**src/rtl/tt_sweep_pkg.sv**
```systemverilog
// tt_sweep_pkg: shared state encoding and truth-table index helpers for tt_sweep_capture.
package tt_sweep_pkg;
  typedef enum logic [2:0] {
    ST_IDLE,
    ST_DRIVE,
    ST_SETTLE,
    ST_SAMPLE,
    ST_RESAMPLE,
    ST_DONE
  } state_e;
  function automatic int tt_width(input int n_in);
    return 1 << n_in;
  endfunction
  // Vector 0 (all inputs low) lands in the MSB, matching the hex gate names.
  function automatic int tt_bit_index(input int i, input int tt_w);
    return tt_w - 1 - i;
  endfunction
endpackage

```
**src/rtl/tt_sweep_capture_timer.sv**
```systemverilog
// tt_settle_timer: loadable down-counter; done_o pulses on the last enabled count.
module tt_settle_timer #(
  parameter int W = 3
) (
  input  logic         clk,
  input  logic         rst_n,
  input  logic         load_i,
  input  logic         en_i,
  input  logic [W-1:0] load_val_i,
  output logic         done_o
);
  logic [W-1:0] cnt_q;
  always_ff @(posedge clk or negedge rst_n) begin
    if (!rst_n) cnt_q <= '0;
    else if (load_i) cnt_q <= load_val_i;
    else if (en_i && cnt_q != '0) cnt_q <= cnt_q - 1'b1;
  end
  assign done_o = en_i && cnt_q == W'(1);
endmodule

```
**src/rtl/tt_sweep_capture.sv**
```systemverilog
// tt_sweep_capture: sweeps every input vector of a gate netlist and recovers its hex truth table.
// Define TT_SWEEP_STABILITY_CHECK_EN to double-sample each vector and expose a sticky unstable flag.
module tt_sweep_capture
  import tt_sweep_pkg::*;
#(
  parameter int N_IN = 4,
  parameter int SETTLE_CYCLES = 4,
  localparam int TT_W = tt_width(N_IN)
) (
  input  logic            clk,
  input  logic            rst_n,
  input  logic            start,
  input  logic            abort,
  output logic [N_IN-1:0] dut_in,
  input  logic            dut_out,
  output logic            busy,
  output logic            result_valid,
  input  logic            result_ready,
  output logic [TT_W-1:0] result_tt
`ifdef TT_SWEEP_STABILITY_CHECK_EN
  ,
  output logic            unstable
`endif
);
  localparam int CW = $clog2(SETTLE_CYCLES + 1);
`ifdef TT_SWEEP_STABILITY_CHECK_EN
  localparam state_e LAST_ST = ST_RESAMPLE;
  logic s1_q, s1_d, unst_q, unst_d;
`else
  localparam state_e LAST_ST = ST_SAMPLE;
`endif
  state_e state_q, state_d;
  logic [N_IN:0] vec_q, vec_d;
  logic [TT_W-1:0] asm_q, asm_d, tt_q, tt_d;
  logic tmr_done, last, running, advance;
  assign last = vec_q == (N_IN + 1)'(TT_W - 1);
  assign running = state_q inside {ST_DRIVE, ST_SETTLE, ST_SAMPLE, ST_RESAMPLE};
  assign advance = state_q == LAST_ST && !abort;
  tt_settle_timer #(.W(CW)) u_timer (
    .clk       (clk),
    .rst_n     (rst_n),
    .load_i    (state_q == ST_DRIVE),
    .en_i      (state_q == ST_SETTLE),
    .load_val_i(CW'(SETTLE_CYCLES - 1)),
    .done_o    (tmr_done)
  );
  always_comb begin
    state_d = state_q;
    vec_d = vec_q;
    asm_d = asm_q;
    tt_d = tt_q;
    unique case (state_q)
      ST_IDLE:     state_d = start ? ST_DRIVE : ST_IDLE;
      ST_DRIVE:    state_d = SETTLE_CYCLES == 1 ? ST_SAMPLE : ST_SETTLE;
      ST_SETTLE:   state_d = tmr_done ? ST_SAMPLE : ST_SETTLE;
`ifdef TT_SWEEP_STABILITY_CHECK_EN
      ST_SAMPLE:   state_d = ST_RESAMPLE;
      ST_RESAMPLE: state_d = last ? ST_DONE : ST_DRIVE;
`else
      ST_SAMPLE:   state_d = last ? ST_DONE : ST_DRIVE;
`endif
      ST_DONE:     state_d = result_ready ? ST_IDLE : ST_DONE;
      default:     state_d = ST_IDLE;
    endcase
    if (running && abort) state_d = ST_IDLE;
    if (state_q == LAST_ST) asm_d[N_IN'(tt_bit_index(int'(vec_q), TT_W))] = dut_out;
    if (advance && !last) vec_d = vec_q + 1'b1;
    // The visible result only moves on a completed sweep, so aborts leave it intact.
    if (advance && last) tt_d = asm_d;
    if (state_d == ST_IDLE) vec_d = '0;
  end
`ifdef TT_SWEEP_STABILITY_CHECK_EN
  always_comb begin
    s1_d = state_q == ST_SAMPLE ? dut_out : s1_q;
    unst_d = unst_q;
    if (state_q == ST_IDLE && start) unst_d = 1'b0;
    if (state_q == ST_RESAMPLE && dut_out != s1_q) unst_d = 1'b1;
  end
  always_ff @(posedge clk or negedge rst_n) begin
    if (!rst_n) begin
      s1_q <= 1'b0;
      unst_q <= 1'b0;
    end else begin
      s1_q <= s1_d;
      unst_q <= unst_d;
    end
  end
  assign unstable = unst_q;
`endif
  always_ff @(posedge clk or negedge rst_n) begin
    if (!rst_n) begin
      state_q <= ST_IDLE;
      vec_q <= '0;
      asm_q <= '0;
      tt_q <= '0;
    end else begin
      state_q <= state_d;
      vec_q <= vec_d;
      asm_q <= asm_d;
      tt_q <= tt_d;
    end
  end
  assign dut_in = vec_q[N_IN-1:0];
  assign busy = running;
  assign result_valid = state_q == ST_DONE;
  assign result_tt = tt_q;
endmodule

```
**config.mk**
```make
export PLATFORM = ihp-sg13g2
export DESIGN_NAME = tt_sweep_capture
export DESIGN_NICKNAME = d
export VERILOG_FILES = /design/src/rtl/tt_sweep_pkg.sv /design/src/rtl/tt_sweep_capture_timer.sv /design/src/rtl/tt_sweep_capture.sv
export SDC_FILE = /design/constraint.sdc
export NUM_CORES = 1
export LEC_CHECK = 0
export BUFFER_PORTS_ARGS = -buffer_cell sg13g2_buf_4
export CAP_MARGIN = 20
export CORE_MARGIN = 22
export CORE_UTILIZATION = 43
export CTS_BUF_LIST = sg13g2_buf_4 sg13g2_buf_8
export DETAILED_ROUTE_END_ITERATION = 6
export PLACE_DENSITY = 0.77
export SETUP_SLACK_MARGIN = 0.15
export SYNTH_ARGS = -nofsm -noshare
export SYNTH_HDL_FRONTEND = slang
export SYNTH_HIERARCHICAL = 1
export SYNTH_SLANG_ARGS = --single-unit
```
**constraint.sdc**
```tcl
create_clock -name clk -period 1.2 [get_ports clk]
set_input_delay 0.24 -clock clk [delete_from_list [all_inputs] [get_ports clk]]
set_output_delay 0.24 -clock clk [all_outputs]
set_load 0.05 [all_outputs]
```
Word level (Yosys, flattened, before mapping)
Cells that the tools add are included.
{"block": "totals", "regBits": 43, "output_inout_bits": 22, "elab_cells": 46}
{"block": "classes", "n_addsub": 3, "order_cmp": 2, "n_eq_ne": 7, "n_mux": 14, "n_reduce_logical": 15}
{"op": "16-bit bitwise mux", "count": 1}
{"op": "16-bit 2-to-1 mux", "count": 1}
{"op": "3-bit 2-to-1 mux", "count": 5}
{"op": "3-bit case mux with 5 select lines", "count": 1}
{"op": "5-bit 2-to-1 mux", "count": 2}
{"op": "1-bit logical AND", "count": 7}
{"op": "3-bit by 1-bit equality test with 1-bit output (second input constant)", "count": 2}
{"op": "3-bit by 2-bit equality test with 1-bit output (second input constant)", "count": 2}
{"op": "3-bit equality test (second input constant)", "count": 2}
{"op": "3-bit logical NOT", "count": 2}
{"op": "4-bit by 6-bit < comparator with 1-bit output (second input constant)", "count": 1}
{"op": "5-bit by 1-bit adder with 5-bit output (second input constant)", "count": 1}
{"op": "5-bit by 4-bit equality test with 1-bit output (second input constant)", "count": 1}
{"op": "1-bit demux with 4-bit select", "count": 1}
{"op": "4-bit by 1-bit greater-or-equal comparator with 1-bit output (second input constant)", "count": 1}
{"op": "2-bit nonzero test", "count": 2}
{"op": "4-bit nonzero test", "count": 1}
{"op": "4-bit subtractor (first input constant)", "count": 1}
{"op": "1-bit 2-to-1 mux", "count": 3}
{"op": "3-bit nonzero test", "count": 1}
{"op": "3-bit by 1-bit subtractor with 3-bit output (second input constant)", "count": 1}
{"op": "1-bit logical NOT", "count": 2}

Longest topological paths before layout
Gate-level depths: netlist (run 1).
{"block": "depth", "depth_word": 7, "ltp_mapped": 8}

By module
Netlist (run 1), hierarchy kept.
{"mod": "tt_sweep_capture", "instances": 1, "cells_per_inst": 115, "area_each_um2": 2177.3, "seq_area_each_um2": 1126.7}
{"mod": "tt_settle_timer", "instances": 1, "cells_per_inst": 18, "area_each_um2": 297.5, "seq_area_each_um2": 147.0}

Worst setup path after synthesis (run 1)
No wires, ideal clock.
{"block": "synth_timing", "path_type": "register to register", "from": "reg state_q[1]", "to": "reg vec_q[0]", "arrival_ns": 1.003, "t_required_ns": 1.069, "path_slack_ns": 0.066, "stages_incl_launch_ff": 9, "cell_sequence": "dfrbpq_1 -> inv_1 -> nor3_1 -> nand2b_1 -> nor3_1 -> nand3b_1 -> a21oi_1 -> a221oi_1 -> nor3_1"}
{"block": "synth_via", "elab_chain_cells": 7, "elab_cells_between_ends": 17, "classes_between": "5 x eq/ne; 4 x mux; 8 x reduce/logical"}
{"element": "start, declared", "line_no": "tt_sweep_capture.sv:32", "text": "state_e state_q, state_d;"}
{"element": "start signal, assigned", "line_no": "tt_sweep_capture.sv:97", "text": "state_q <= state_d;"}
{"element": "3-bit by 2-bit equality test with 1-bit output (*)", "line_no": "tt_sweep_capture.sv:43", "text": ".en_i (state_q == ST_SETTLE),"}
{"element": "1-bit logical AND (*)", "line_no": "tt_sweep_capture_timer.sv:18", "text": "assign done_o = en_i && cnt_q == W'(1);"}
{"element": "net tmr_done", "line_no": "tt_sweep_capture.sv:35", "text": "logic tmr_done, last, running, advance;"}
{"element": "1-bit 2-to-1 mux (*)", "line_no": "tt_sweep_capture.sv:55", "text": "ST_SETTLE: state_d = tmr_done ? ST_SAMPLE : ST_SETTLE;"}
{"element": "3-bit case mux with 5 select lines (*)", "line_no": "tt_sweep_capture.sv:52", "text": "unique case (state_q)"}
{"element": "3-bit 2-to-1 mux (*)", "line_no": "tt_sweep_capture.sv:65", "text": "if (running && abort) state_d = ST_IDLE;"}
{"element": "3-bit logical NOT (*)", "line_no": "tt_sweep_capture.sv:70", "text": "if (state_d == ST_IDLE) vec_d = '0;"}
{"element": "5-bit 2-to-1 mux or 2-bit nonzero test (tied branches)"}
{"element": "end signal, assigned", "line_no": "tt_sweep_capture.sv:98", "text": "vec_q <= vec_d;"}
{"element": "end, declared", "line_no": "tt_sweep_capture.sv:33", "text": "logic [N_IN:0] vec_q, vec_d;"}
The timed path passes the listed nets; every way through them passes the cells marked *.
A chain may end at the register's enable or synchronous reset.

Worst setup path in the final report (run 1)
{"block": "layout_timing", "from": "reg state_q[1]", "to": "reg u_timer.cnt_q[2]"}
{"block": "layout_via", "elab_chain_cells": 3, "elab_cells_between_ends": 5, "classes_between": "2 x eq/ne; 1 x mux; 2 x reduce/logical"}
{"element": "3-bit by 2-bit equality test with 1-bit output", "line_no": "tt_sweep_capture.sv:43"}
{"element": "1-bit logical AND", "line_no": "tt_sweep_capture_timer.sv:16", "text": "else if (en_i && cnt_q != '0) cnt_q <= cnt_q - 1'b1;"}
{"element": "2-bit nonzero test (no source line)"}
{"element": "end signal, assigned", "line_no": "tt_sweep_capture_timer.sv:15", "text": "else if (load_i) cnt_q <= load_val_i;"}
{"element": "end signal, assigned", "line_no": "tt_sweep_capture_timer.sv:16"}
{"element": "end, declared", "line_no": "tt_sweep_capture_timer.sv:12", "text": "logic [W-1:0] cnt_q;"}
Parallel ways exist; a longest one is shown, timed or not.

==> results.md, run 1 <==
| Result | Reported |
| --- | --- |
| Number of vias after detailed routing | 1106 |
| Startpoint of the worst-slack reg-to-reg timing path | state_q[1] |
| Proportion of layout cells with a drive suffix above 1 | 25.67% |
| Crit Path Max Fanout | 3 |
| First-pass GRT wire length | 7387 um |
| Power per cell area | 750.0 nW/um2 |
| Share of the cycle needed by the critical path after routing | 101.1% |
| CTS root buffer | buf_4 |
| Placed cells | 158 |
| Congestion Overflow GR | 0 |
| Type of element capturing the critical path | register |
| DRC violations left | 0 |
| Inserted tap cell count | 0 |
| Final Max Slew Viols | 0 |
| Clock sink count | 26 |
| Seq cells post-synth | 26 |
| Tightest Pin Transition | 0.3478 ns |
| Simple logic cell fraction of the synthesized area | 22.43% |
| Kind of path behind the tightest hold check | primary input to async pin |
| Metal3 Wirelength | 1999 um |
| Number of global-route vias before repair | 1138 |
| Largest net degree at the start of global routing | 9 |
| Post-Syn Instances | 133 |
| Number of detailed-route iterations in the first pass | 4 |
| Total routed wire length on the Metal2 layer | 2647 um |
| IR Drop Worst-Case VDD | 6.341 mV |
| Minimum setup slack after placement | -0.04416 ns |
| Initial antenna violation count | 0 |
| Total leakage power | 163.0 nW |
| Initial drt markers | 81 |
| Multiplexer share of the synthesized area | 12.46% |
| Final worst path period need | 1.213 ns |
| CTS tree | built |
| # fillers | 286 |
| Die boundary width | 119.9 um |
| Violated checks | setup timing |
| Count of placed standard cells in the final layout, fillers left out | 187 |
| Post-synthesis xor/xnor area fraction | 1.173% |
| Deepest clock path buffer count | 2 |
| First element of the critical path | state_q[1] |
| Final Hold Vio Count | 0 |
| Distinct cell type count of the synthesized netlist | 29 |
| Clock transition at the register clock pins on the worst setup and hold paths after CTS | 0.05 ns |
| Area growth from synthesis to final layout | 25.81% |
| Overall fraction of global-route tracks in use | 4.658% |
| Final setup violation count | 1 |
| Commonest non-fill, non-tap cell in the layout | buf_1 |
| Total clock buffers created by CTS | 5 |
| CTS HTree Levels | 2 |
| Average wire per cell in the routed design | 25.35 um |
| Type of element launching the critical path | register |
| Routed wire length on Metal4 | 94 um |
| Complex-gate fraction of the synthesized area | 4.471% |
| HPWL reported at the end of detailed placement | 3357 um |
| CP Data Required Time | 1.27 ns |
| Core area | 5412 um2 |
| Type of the worst setup path | register to register |
| Timing-limited maximum frequency | 824.7 MHz |
| Number of port buffers | 19 |
| Count of hold buffers inserted by post-cts repair | 0 |
| Critical Path AT | 1.28 ns |
| Netlist area before placement | 2475 um2 |
| Largest family of logic cells by synthesized area | simple AND/OR/NAND/NOR gates |
| Die boundary height | 119.9 um |
| Tightest slew margin relative to the limit | 86.13% |
| I/O pin count | 28 |
| Starting density of the core | 45.73% |
| NumNets Final | 192 |
| Max_cap viols | 0 |
| Number of max-fanout violations in the final report | 0 |
| Floorplan die area | 14370 um2 |
| Synthesized area per cell | 18.61 um2 |
| Setup ws final | -0.01261 ns |
| Post-DRT Antenna Nets | 0 |
| Part of the Yosys area used for sequential elements | 51.47% |
| Placement Rows | 19 |
| Yosys warnings | 4 |
| Worst-skew pair later-pin latency | 0.20 ns |
| TNS Setup | -0.01261 ns |
| RSZ-0062 raised after global routing | true |
| Post-route clock skew | 0.006122 ns |
| Final Routed Wirelength | 4740 um |
| Via count normalized by instance count | 5.914 |
| Antenna cell count | 0 |
| Highest-count cells in the layout ignoring fill and taps | buf_1, buf_4, dfrbpq_1 |
| Final RePlAce weighted congestion | 0.5235 |
| Result of the run | finished, violations left |
==> power by group <==
part | switching [mW] | internal (mW)
clock network | 0.187 | 0.162
logic | 0.311 | 0.327
registers | 0.0599 | 1.29
==> flip-flops by register name (all words and copies together) (netlist names) <==
| name | cells |
|---|---|
| asm_q | 7 |
| result_tt | 8 |
| state_q | 3 |
| u_timer/cnt_q | 3 |
| vec_q | 5 |
==> stage by stage <==
stage | area (um2) | utilization [%] | hold WS (ns) | power, mW
global route | 3114 | 57.53 | 0.2476 | 2.418
detailed placement | 2785 | 51.46 | 0.3131 | 1.788
CTS | 3061 | 56.55 | 0.2491 | 2.266
floorplan | 2553 | - | 0.2903 | 1.674
global placement | 2785 | 51.46 | 0.3098 | 1.765
finish | 3114 | 57.53 | 0.2515 | 2.335
==> layout make-up <==
| type | instances | area [um2] | area share, % |
|---|---|---|---|
| sequential | 26 | 1281 | 41.14 |
| multi-input combinational | 81 | 1036 | 33.28 |
| timing repair buffer | 53 | 582.4 | 18.71 |
| tie | 11 | 79.83 | 2.564 |
| clock buffer | 5 | 72.58 | 2.331 |
| inverter | 8 | 45.36 | 1.457 |
| clock inverter | 3 | 16.33 | 0.5245 |
==> path summary, 6_finish.rpt <==
| kind | cells after the start | end | slack [ns] |
|---|---|---|---|
| setup / recovery | 11 | u_timer/cnt_q[2] | -0.01 |
| hold / removal | 1 | result_tt[7] | 0.25 |
| setup reg to reg | 11 | u_timer/cnt_q[2] | -0.01 |
| hold reg to reg | 1 | result_tt[4] | 0.32 |
| max in group asynchronous | 2 | u_timer/cnt_q[1] | 0.64 |
| min in group clk | 2 | result_tt[0] | 0.27 |
==> per-layer routing <==
layer   track usage [%]  up-vias  part of all wire, %
Metal5                0        -                    0
Metal2            12.42      515                   56
Metal1                -      566                    -
Metal4                0        0                  2.0
Metal3            6.927       25                   42
==> logic make-up after synthesis <==
family,after synthesis
and+or+nand+nor,51
xor gates and xnor gates,2
other,2
buffers and inverters,24
AOI/OAI and AO/OA,11
muxes,17
DFF,26
==> cell usage after synthesis <==
| master | n | area [um2] |
|---|---|---|
| nor3_2 | 1 | 16.33 |
| nor2_1 | 6 | 43.55 |
| nor2b_1 | 4 | 36.29 |
| o21ai_1 | 3 | 27.22 |
| nand2_1 | 2 | 14.52 |
| inv_1 | 8 | 43.55 |
| buf_4 | 1 | 14.52 |
| nand2b_1 | 4 | 36.29 |
| mux2_1 | 17 | 308.4 |
| and3_1 | 1 | 12.70 |
| and4_1 | 2 | 29.03 |
| xor2_1 | 2 | 29.03 |
| nand3b_1 | 3 | 38.10 |
| nor4_2 | 5 | 108.9 |
| a22oi_1 | 1 | 10.85 |
| nor3_1 | 10 | 90.72 |
| buf_8 | 1 | 23.59 |
| buf_1 | 14 | 101.6 |
| or2_1 | 3 | 27.22 |
| a21oi_1 | 5 | 45.36 |
| tielo | 1 | 7.258 |
| nor2b_2 | 2 | 25.40 |
| nor4_1 | 1 | 10.89 |
| nand4_1 | 1 | 10.89 |
| dfrbpq_1 | 26 | 1274 |
| a21o_1 | 1 | 12.70 |
| a221oi_1 | 1 | 14.52 |
| and2_1 | 6 | 54.43 |
| tiehi | 1 | 7.258 |
==> repair_timing <==
action | CTS | global route
gates resized for setup | 11 | 6
gates cloned | 0 | 0
endpoints found under the hold margin | 0 | 0
pin swaps | 8 | 9
endpoints found under the setup margin | 15 | 19
setup buffers | 17 | 4
==> critical path, stage by stage, from the launching register on <==
cell,delay (ns)
dfrbpq_2,0.21
inv_2,0.04
nor3_2,0.13
nand2b_1,0.13
buf_1,0.09
buf_1,0.06
buf_1,0.06
buf_1,0.07
buf_1,0.07
buf_1,0.07
o21ai_1,0.09
o21ai_1,0.07
No activity file was read; power rests on OpenSTA's default activity.
==> inputs of run 2 (changes only) <==
--- a/constraint.sdc
+++ b/constraint.sdc
@@ -3,2 +3,2 @@
 set_output_delay 0.24 -clock clk [all_outputs]
-set_load 0.05 [all_outputs]
+set_load 0.02 [all_outputs]
==> run 2 against run 1 <==
The flow now finishes without violations. Sequential power barely moved. Critical path depth fell by 5. Count of clock-buffer cells in the layout did not move. Register-to-register slack improved by 0.02 ns. Combinational power fell by 3.9%. Largest cell class unchanged. Design area rose by 3.0%. Core utilization rose by 1.7 points.
==> results.md, run 2 (synthesis results as in run 1) <==
| Result | Reported |
| --- | --- |
| Clock sink count | 26 |
| HPWL reported at the end of detailed placement | 3357 um |
| Final Max Slew Viols | 0 |
| CP top delay family | buffers and inverters |
| Power per cell area | 721.9 nW/um2 |
| CTS tree | built |
| Number of vias after detailed routing | 1123 |
| Average wire per cell in the routed design | 25.49 um |
| Final Hold Vio Count | 0 |
| Die boundary width | 119.9 um |
| Minimum setup slack after placement | -0.04416 ns |
| Max_cap viols | 0 |
| Number of global-route vias before repair | 1131 |
| Number of max-fanout violations in the final report | 0 |
| Critical Path Slowest Stage Cell | dfrbpq_2 |
| Proportion of layout cells with a drive suffix above 1 | 30.73% |
| Crit Path Max Fanout | 6 |
| Type of the worst setup path | register to primary output |
| DRC violations left | 0 |
| IR Drop Worst-Case VDD | 6.154 mV |
| Area growth from synthesis to final layout | 29.55% |
| Top sig layer | Metal4 |
| Count of placed standard cells in the final layout, fillers left out | 192 |
| Total leakage power | 159.4 nW |
| RSZ-0062 raised after global routing | true |
| Starting density of the core | 45.73% |
| Result of the run | completed |
| First element of the critical path | state_q[1] |
| Final RePlAce weighted congestion | 0.5235 |
| CP Buf/Inv Count | 4 |
| Highest-count cells in the layout ignoring fill and taps | buf_1, buf_4, dfrbpq_1 |
| Hold_ws | 0.2534 ns |
| Congestion Overflow GR | 0 |
| Setup ws final | 0.004545 ns |
| Tightest slew margin relative to the limit | 85.46% |
| TNS Setup | 0 ns |
| Post-route cell area | 3206 um2 |
| Initial antenna violation count | 0 |
| Placed instance area | 2785 um2 |
| Kind of path behind the tightest hold check | primary input to async pin |
| Routed wire length on Metal4 | 163 um |
| Overall fraction of global-route tracks in use | 4.665% |
| Most numerous cell on the critical path | buf_8 |
| Total clock buffers created by CTS | 5 |
| Area occupied by multi-input gates | 1067 um2 |
| Count of hold buffers inserted by post-cts repair | 0 |
| First-pass GRT wire length | 7372 um |
| Worst path max stage delay | 0.20 ns |
| Die boundary height | 119.9 um |
| Type of element launching the critical path | register |
| CTS HTree Levels | 2 |
| Worst-skew pair later-pin latency | 0.20 ns |
| Post-DRT Antenna Nets | 0 |
| I/O pin count | 28 |
| Critical Path AT | 0.96 ns |
| Timing-limited maximum frequency | 836.5 MHz |
| Largest net degree at the start of global routing | 9 |
| Placement Rows | 19 |
| Critical Path, Cell by Cell | buf_1 > buf_8 > buf_8 > or2_1 > xor2_1 > buf_4 |
| Post-route clock skew | 0.005939 ns |
| CTS root buffer | buf_4 |
| Initial drt markers | 76 |
| Total routed wire length on the Metal2 layer | 2759 um |
| Startpoint of the worst-slack reg-to-reg timing path | state_q[1] |
| Number of cells on the worst reg-to-reg path | 7 |
| Post-layout utilization of the core | 59.24% |
| Share of the cycle needed by the critical path after routing | 99.62% |
| Largest register FFs | 8 |
| Metal3 Wirelength | 1971 um |
| CP Data Required Time | 0.96 ns |
| Sequential cell area in the final layout | 1286 um2 |
| Core area | 5412 um2 |
| Commonest non-fill, non-tap cell in the layout | buf_1 |
| Via count normalized by instance count | 5.849 |
| Antenna cell count | 0 |
| Final setup violation count | 0 |
| Final Routed Wirelength | 4894 um |
| Cell count along the critical path | 6 |
| Power, Total | 2.314 mW |
| Tightest Pin Transition | 0.3645 ns |
| # fillers | 279 |
| Number of detailed-route iterations in the first pass | 4 |
| Deepest clock path buffer count | 2 |
| Placed cells | 158 |
| Final worst path period need | 1.195 ns |
| Number of port buffers | 19 |
| Floorplan die area | 14370 um2 |
| Inserted tap cell count | 0 |
| Clock transition at the register clock pins on the worst setup and hold paths after CTS | 0.05 ns |
| NumNets Final | 197 |
| Type of element capturing the critical path | primary output |
## run 2: cell types whose count changed in the layout (fill, tap and decap cells not counted), moves of 2 or more
cell	change
buf_1	+2
dfrbpq_2	+3
dfrbpq_1	-3
nor3_1	-2
nor3_2	+2
buf_2	+2
## run 2: final timing paths
path	to	slack, ns
setup / recovery	busy	0.005
hold / removal	result_tt[7]	0.25
setup reg to reg	vec_q[2]	0.005
hold reg to reg	result_tt[4]	0.32
max in group asynchronous	result_tt[5]	0.64
min in group clk	result_tt[0]	0.28
## run 2: routing by layer
metal   vias up  GRT usage, %
Metal5        -             0
Metal4        0             0
Metal3       36         6.877
Metal2      512         12.52
Metal1      575             -
## run 2: where the power goes
group | internal (mW) | switching (mW)
sequential | 1.29 | 0.0628
combinational | 0.341 | 0.273
clock | 0.162 | 0.187
total | 1.79 | 0.522
## run 2: final cells by class
type / instances / area share (%)
Sequential cell: 26 / 40.12
Multi-Input combinational cell: 81 / 33.28
Inverter: 8 / 1.415
Clock buffer: 5 / 2.264
Timing Repair Buffer: 58 / 19.92
Clock inverter: 3 / 0.5093
Tie cell: 11 / 2.490
## run 2: timing repair
action | in CTS | in global routing
pin swaps | 8 | 11
resized for setup | 10 | 19
setup endpoints to repair | 15 | 19
setup buffers | 17 | 9
==> inputs of run 3 (changes only) <==
PLACE_DENSITY = 0.76   (was 0.77)
SYNTH_HIERARCHICAL = unset   (was 1)
==> run 3 against run 2 <==
Area after synthesis increased by 3.0%. Count of clock-buffer cells in the layout unchanged. Die area increased by 1.9%. Via count decreased by 3.4%. Clock power decreased by 3%. Design area decreased by 2.5%. Critical path depth unchanged. Sequential share of layout area increased by 2.4 points. Synthesized cell count unchanged. Total power decreased by 4.8%. Non-clock buffer count decreased by 8.
==> results.md, run 3 <==
| Result | Reported |
| --- | --- |
| Result of the run | completed |
| Initial antenna violation count | 0 |
| Type of element capturing the critical path | register |
| CTS root buffer | buf_4 |
| Total clock buffers created by CTS | 5 |
| Type of the worst setup path | register to register |
| TNS Setup | 0 ns |
| Tightest Pin Transition | 0.2441 ns |
| Number of max-fanout violations in the final report | 0 |
| Complex-gate fraction of the synthesized area | 4.198% |
| Post-synthesis xor/xnor area fraction | 1.708% |
| First-pass GRT wire length | 6660 um |
| Worst path max stage delay | 0.22 ns |
| Critical Path AT | 1.13 ns |
| Type of element launching the critical path | register |
| CTS tree | built |
| Number of detailed-route iterations in the first pass | 4 |
| Placement Rows | 20 |
| DRC violations left | 0 |
| Netlist area before placement | 2549 um2 |
| Final worst path period need | 1.058 ns |
| Share of the cycle needed by the critical path after routing | 88.17% |
| Part of the Yosys area used for sequential elements | 51.89% |
| Commonest non-fill, non-tap cell in the layout | buf_4 |
| Post-Syn Instances | 133 |
| Crit Path Max Fanout | 6 |
| Largest family of logic cells by synthesized area | simple AND/OR/NAND/NOR gates |
| Worst-skew pair later-pin latency | 0.20 ns |
| Placed instance area | 2814 um2 |
| Multiplexer share of the synthesized area | 11.89% |
| CTS HTree Levels | 2 |
| Timing-limited maximum frequency | 945.1 MHz |
| Max_cap viols | 0 |
| Final Hold Vio Count | 0 |
| Minimum setup slack after placement | 0.03377 ns |
| Area growth from synthesis to final layout | 22.56% |
| I/O pin count | 28 |
| Share of the synthesized area in the top cell type | 51.89% |
| Critical Path, Cell by Cell | buf_4 > or2_2 > o21ai_1 > nor4_2 > buf_1 > a221oi_1 |
| Post-route clock skew | 0.004107 ns |
| Inserted tap cell count | 0 |
| Clock sink count | 27 |
| Deepest clock path buffer count | 2 |
| Power per cell area | 705.3 nW/um2 |
| Final Routed Wirelength | 4556 um |
| Count of placed standard cells in the final layout, fillers left out | 180 |
| NumNets Final | 187 |
| Clock transition at the register clock pins on the worst setup and hold paths after CTS | 0.05 ns |
| Final setup violation count | 0 |
| IR Drop Worst-Case VDD | 4.917 mV |
| RSZ-0062 raised after global routing | true |
| Critical Path Slowest Stage Cell | nor4_2 |
| Top cell type by total area after synthesis | dfrbpq_1 |
| Leading post-synthesis cells by instance count | dfrbpq_1, buf_1, nor2_1 |
| Post-DRT Antenna Nets | 0 |
| Congestion Overflow GR | 0 |
| Via count normalized by instance count | 6.028 |
| Floorplan die area | 14640 um2 |
| Number of global-route vias before repair | 1070 |
| Number of port buffers | 19 |
| Final Max Slew Viols | 0 |
| Distinct cell type count of the synthesized netlist | 30 |
| Seq cells post-synth | 27 |
| Die boundary height | 121.0 um |
| Average wire per cell in the routed design | 25.31 um |
| Cell with the most instances after synthesis | dfrbpq_1 |
| Starting density of the core | 43.91% |
| Synthesized area per cell | 19.17 um2 |
| Proportion of layout cells with a drive suffix above 1 | 35.00% |
| Setup ws final | 0.1419 ns |
| Die boundary width | 121.0 um |
| Largest net degree at the start of global routing | 9 |
| CP Data Required Time | 1.27 ns |
| Post-route cell area | 3124 um2 |
| # fillers | 320 |
| HPWL reported at the end of detailed placement | 3304 um |
| Most instantiated flip-flop cell in the synthesis netlist | dfrbpq_1 |
| Kind of path behind the tightest hold check | primary input to register |
| Initial drt markers | 62 |
| Number of vias after detailed routing | 1085 |
| Yosys warnings | 1 |
| Highest-count cells in the layout ignoring fill and taps | buf_4, buf_1, dfrbpq_1 |
| Total leakage power | 186.7 nW |
| Tightest slew margin relative to the limit | 90.27% |
| Largest cells by area after synthesis | dfrbpq_1, mux2_1, mux2_2 |
| Placed cells | 156 |
| Antenna cell count | 0 |
| Overall fraction of global-route tracks in use | 4.278% |
| Final RePlAce weighted congestion | 0.5351 |
| Simple logic cell fraction of the synthesized area | 22.78% |
| Core area | 5806 um2 |
## run 3: worst paths after layout
check	startpoint	to	slack, ns	cells after the start
setup / recovery	state_q[2]	vec_q[1]	0.14	6
min in group asynchronous	rst_n	state_q[0]	0.25	1
hold reg to reg	vec_q[4]	vec_q[4]	0.32	2
setup reg to reg	state_q[2]	vec_q[1]	0.14	6
hold / removal	abort	state_q[1]	0.21	2
max in group asynchronous	rst_n	asm_q[5]	0.66	2
## run 3: layer usage
layer	GRT usage, %	up-vias	wire, um
Metal1	-	560	-
Metal2	10.39	493	2316
Metal3	7.130	32	2064
Metal4	0	0	174
Metal5	0	-	0
## run 3: through the flow
step | power, mW | utilization, % | hold slack, ns
floorplan | 1.638 | - | 0.2788
global placement | 1.709 | 48.47 | 0.3009
detailed placement | 1.722 | 48.47 | 0.3093
CTS | 2.104 | 51.38 | 0.1973
global route | 2.285 | 53.81 | 0.1975
finish | 2.204 | 53.81 | 0.2076
## run 3: layout make-up
cell class / instances / area (um2) / area share [%]
clock inverters: 1 / 5.443 / 0.1742
tie cells: 8 / 58.06 / 1.858
inverters: 4 / 23.59 / 0.7549
clock buffers: 5 / 72.58 / 2.323
flip-flops and latches: 27 / 1330 / 42.57
repair buffers: 50 / 549.8 / 17.60
multi-input cells: 85 / 1085 / 34.73
## run 3: logic make-up (layout without fill, tap and decap cells)
logic type | after synthesis | in the layout
other cells | 1 | 8
flops | 27 | 27
simple gates | 55 | 55
compound gates | 11 | 11
mux | 16 | 16
xor+xnor | 3 | 3
buf+inv | 20 | 60
## run 3: power by group
group | internal, mW | switching [mW]
Sequential | 1.29 | 0.0342
Combinational | 0.253 | 0.292
Clock | 0.157 | 0.180
Total | 1.70 | 0.507
## run 3: what timing repair did
item | in CTS | in global routing
hold buffers | 0 | 0
pin swaps | 7 | 14
gates resized for setup | 10 | 15
setup endpoints to repair | 14 | 16
setup buffers | 8 | 10
## run 3: worst max-delay path: cells and delay by family, from the launching register on
family	cells	cell delay, ns
and+or+nand+nor	2	0.33
buffers and inverters	2	0.25
DFF	1	0.20
AOI/OAI and AO/OA	2	0.15
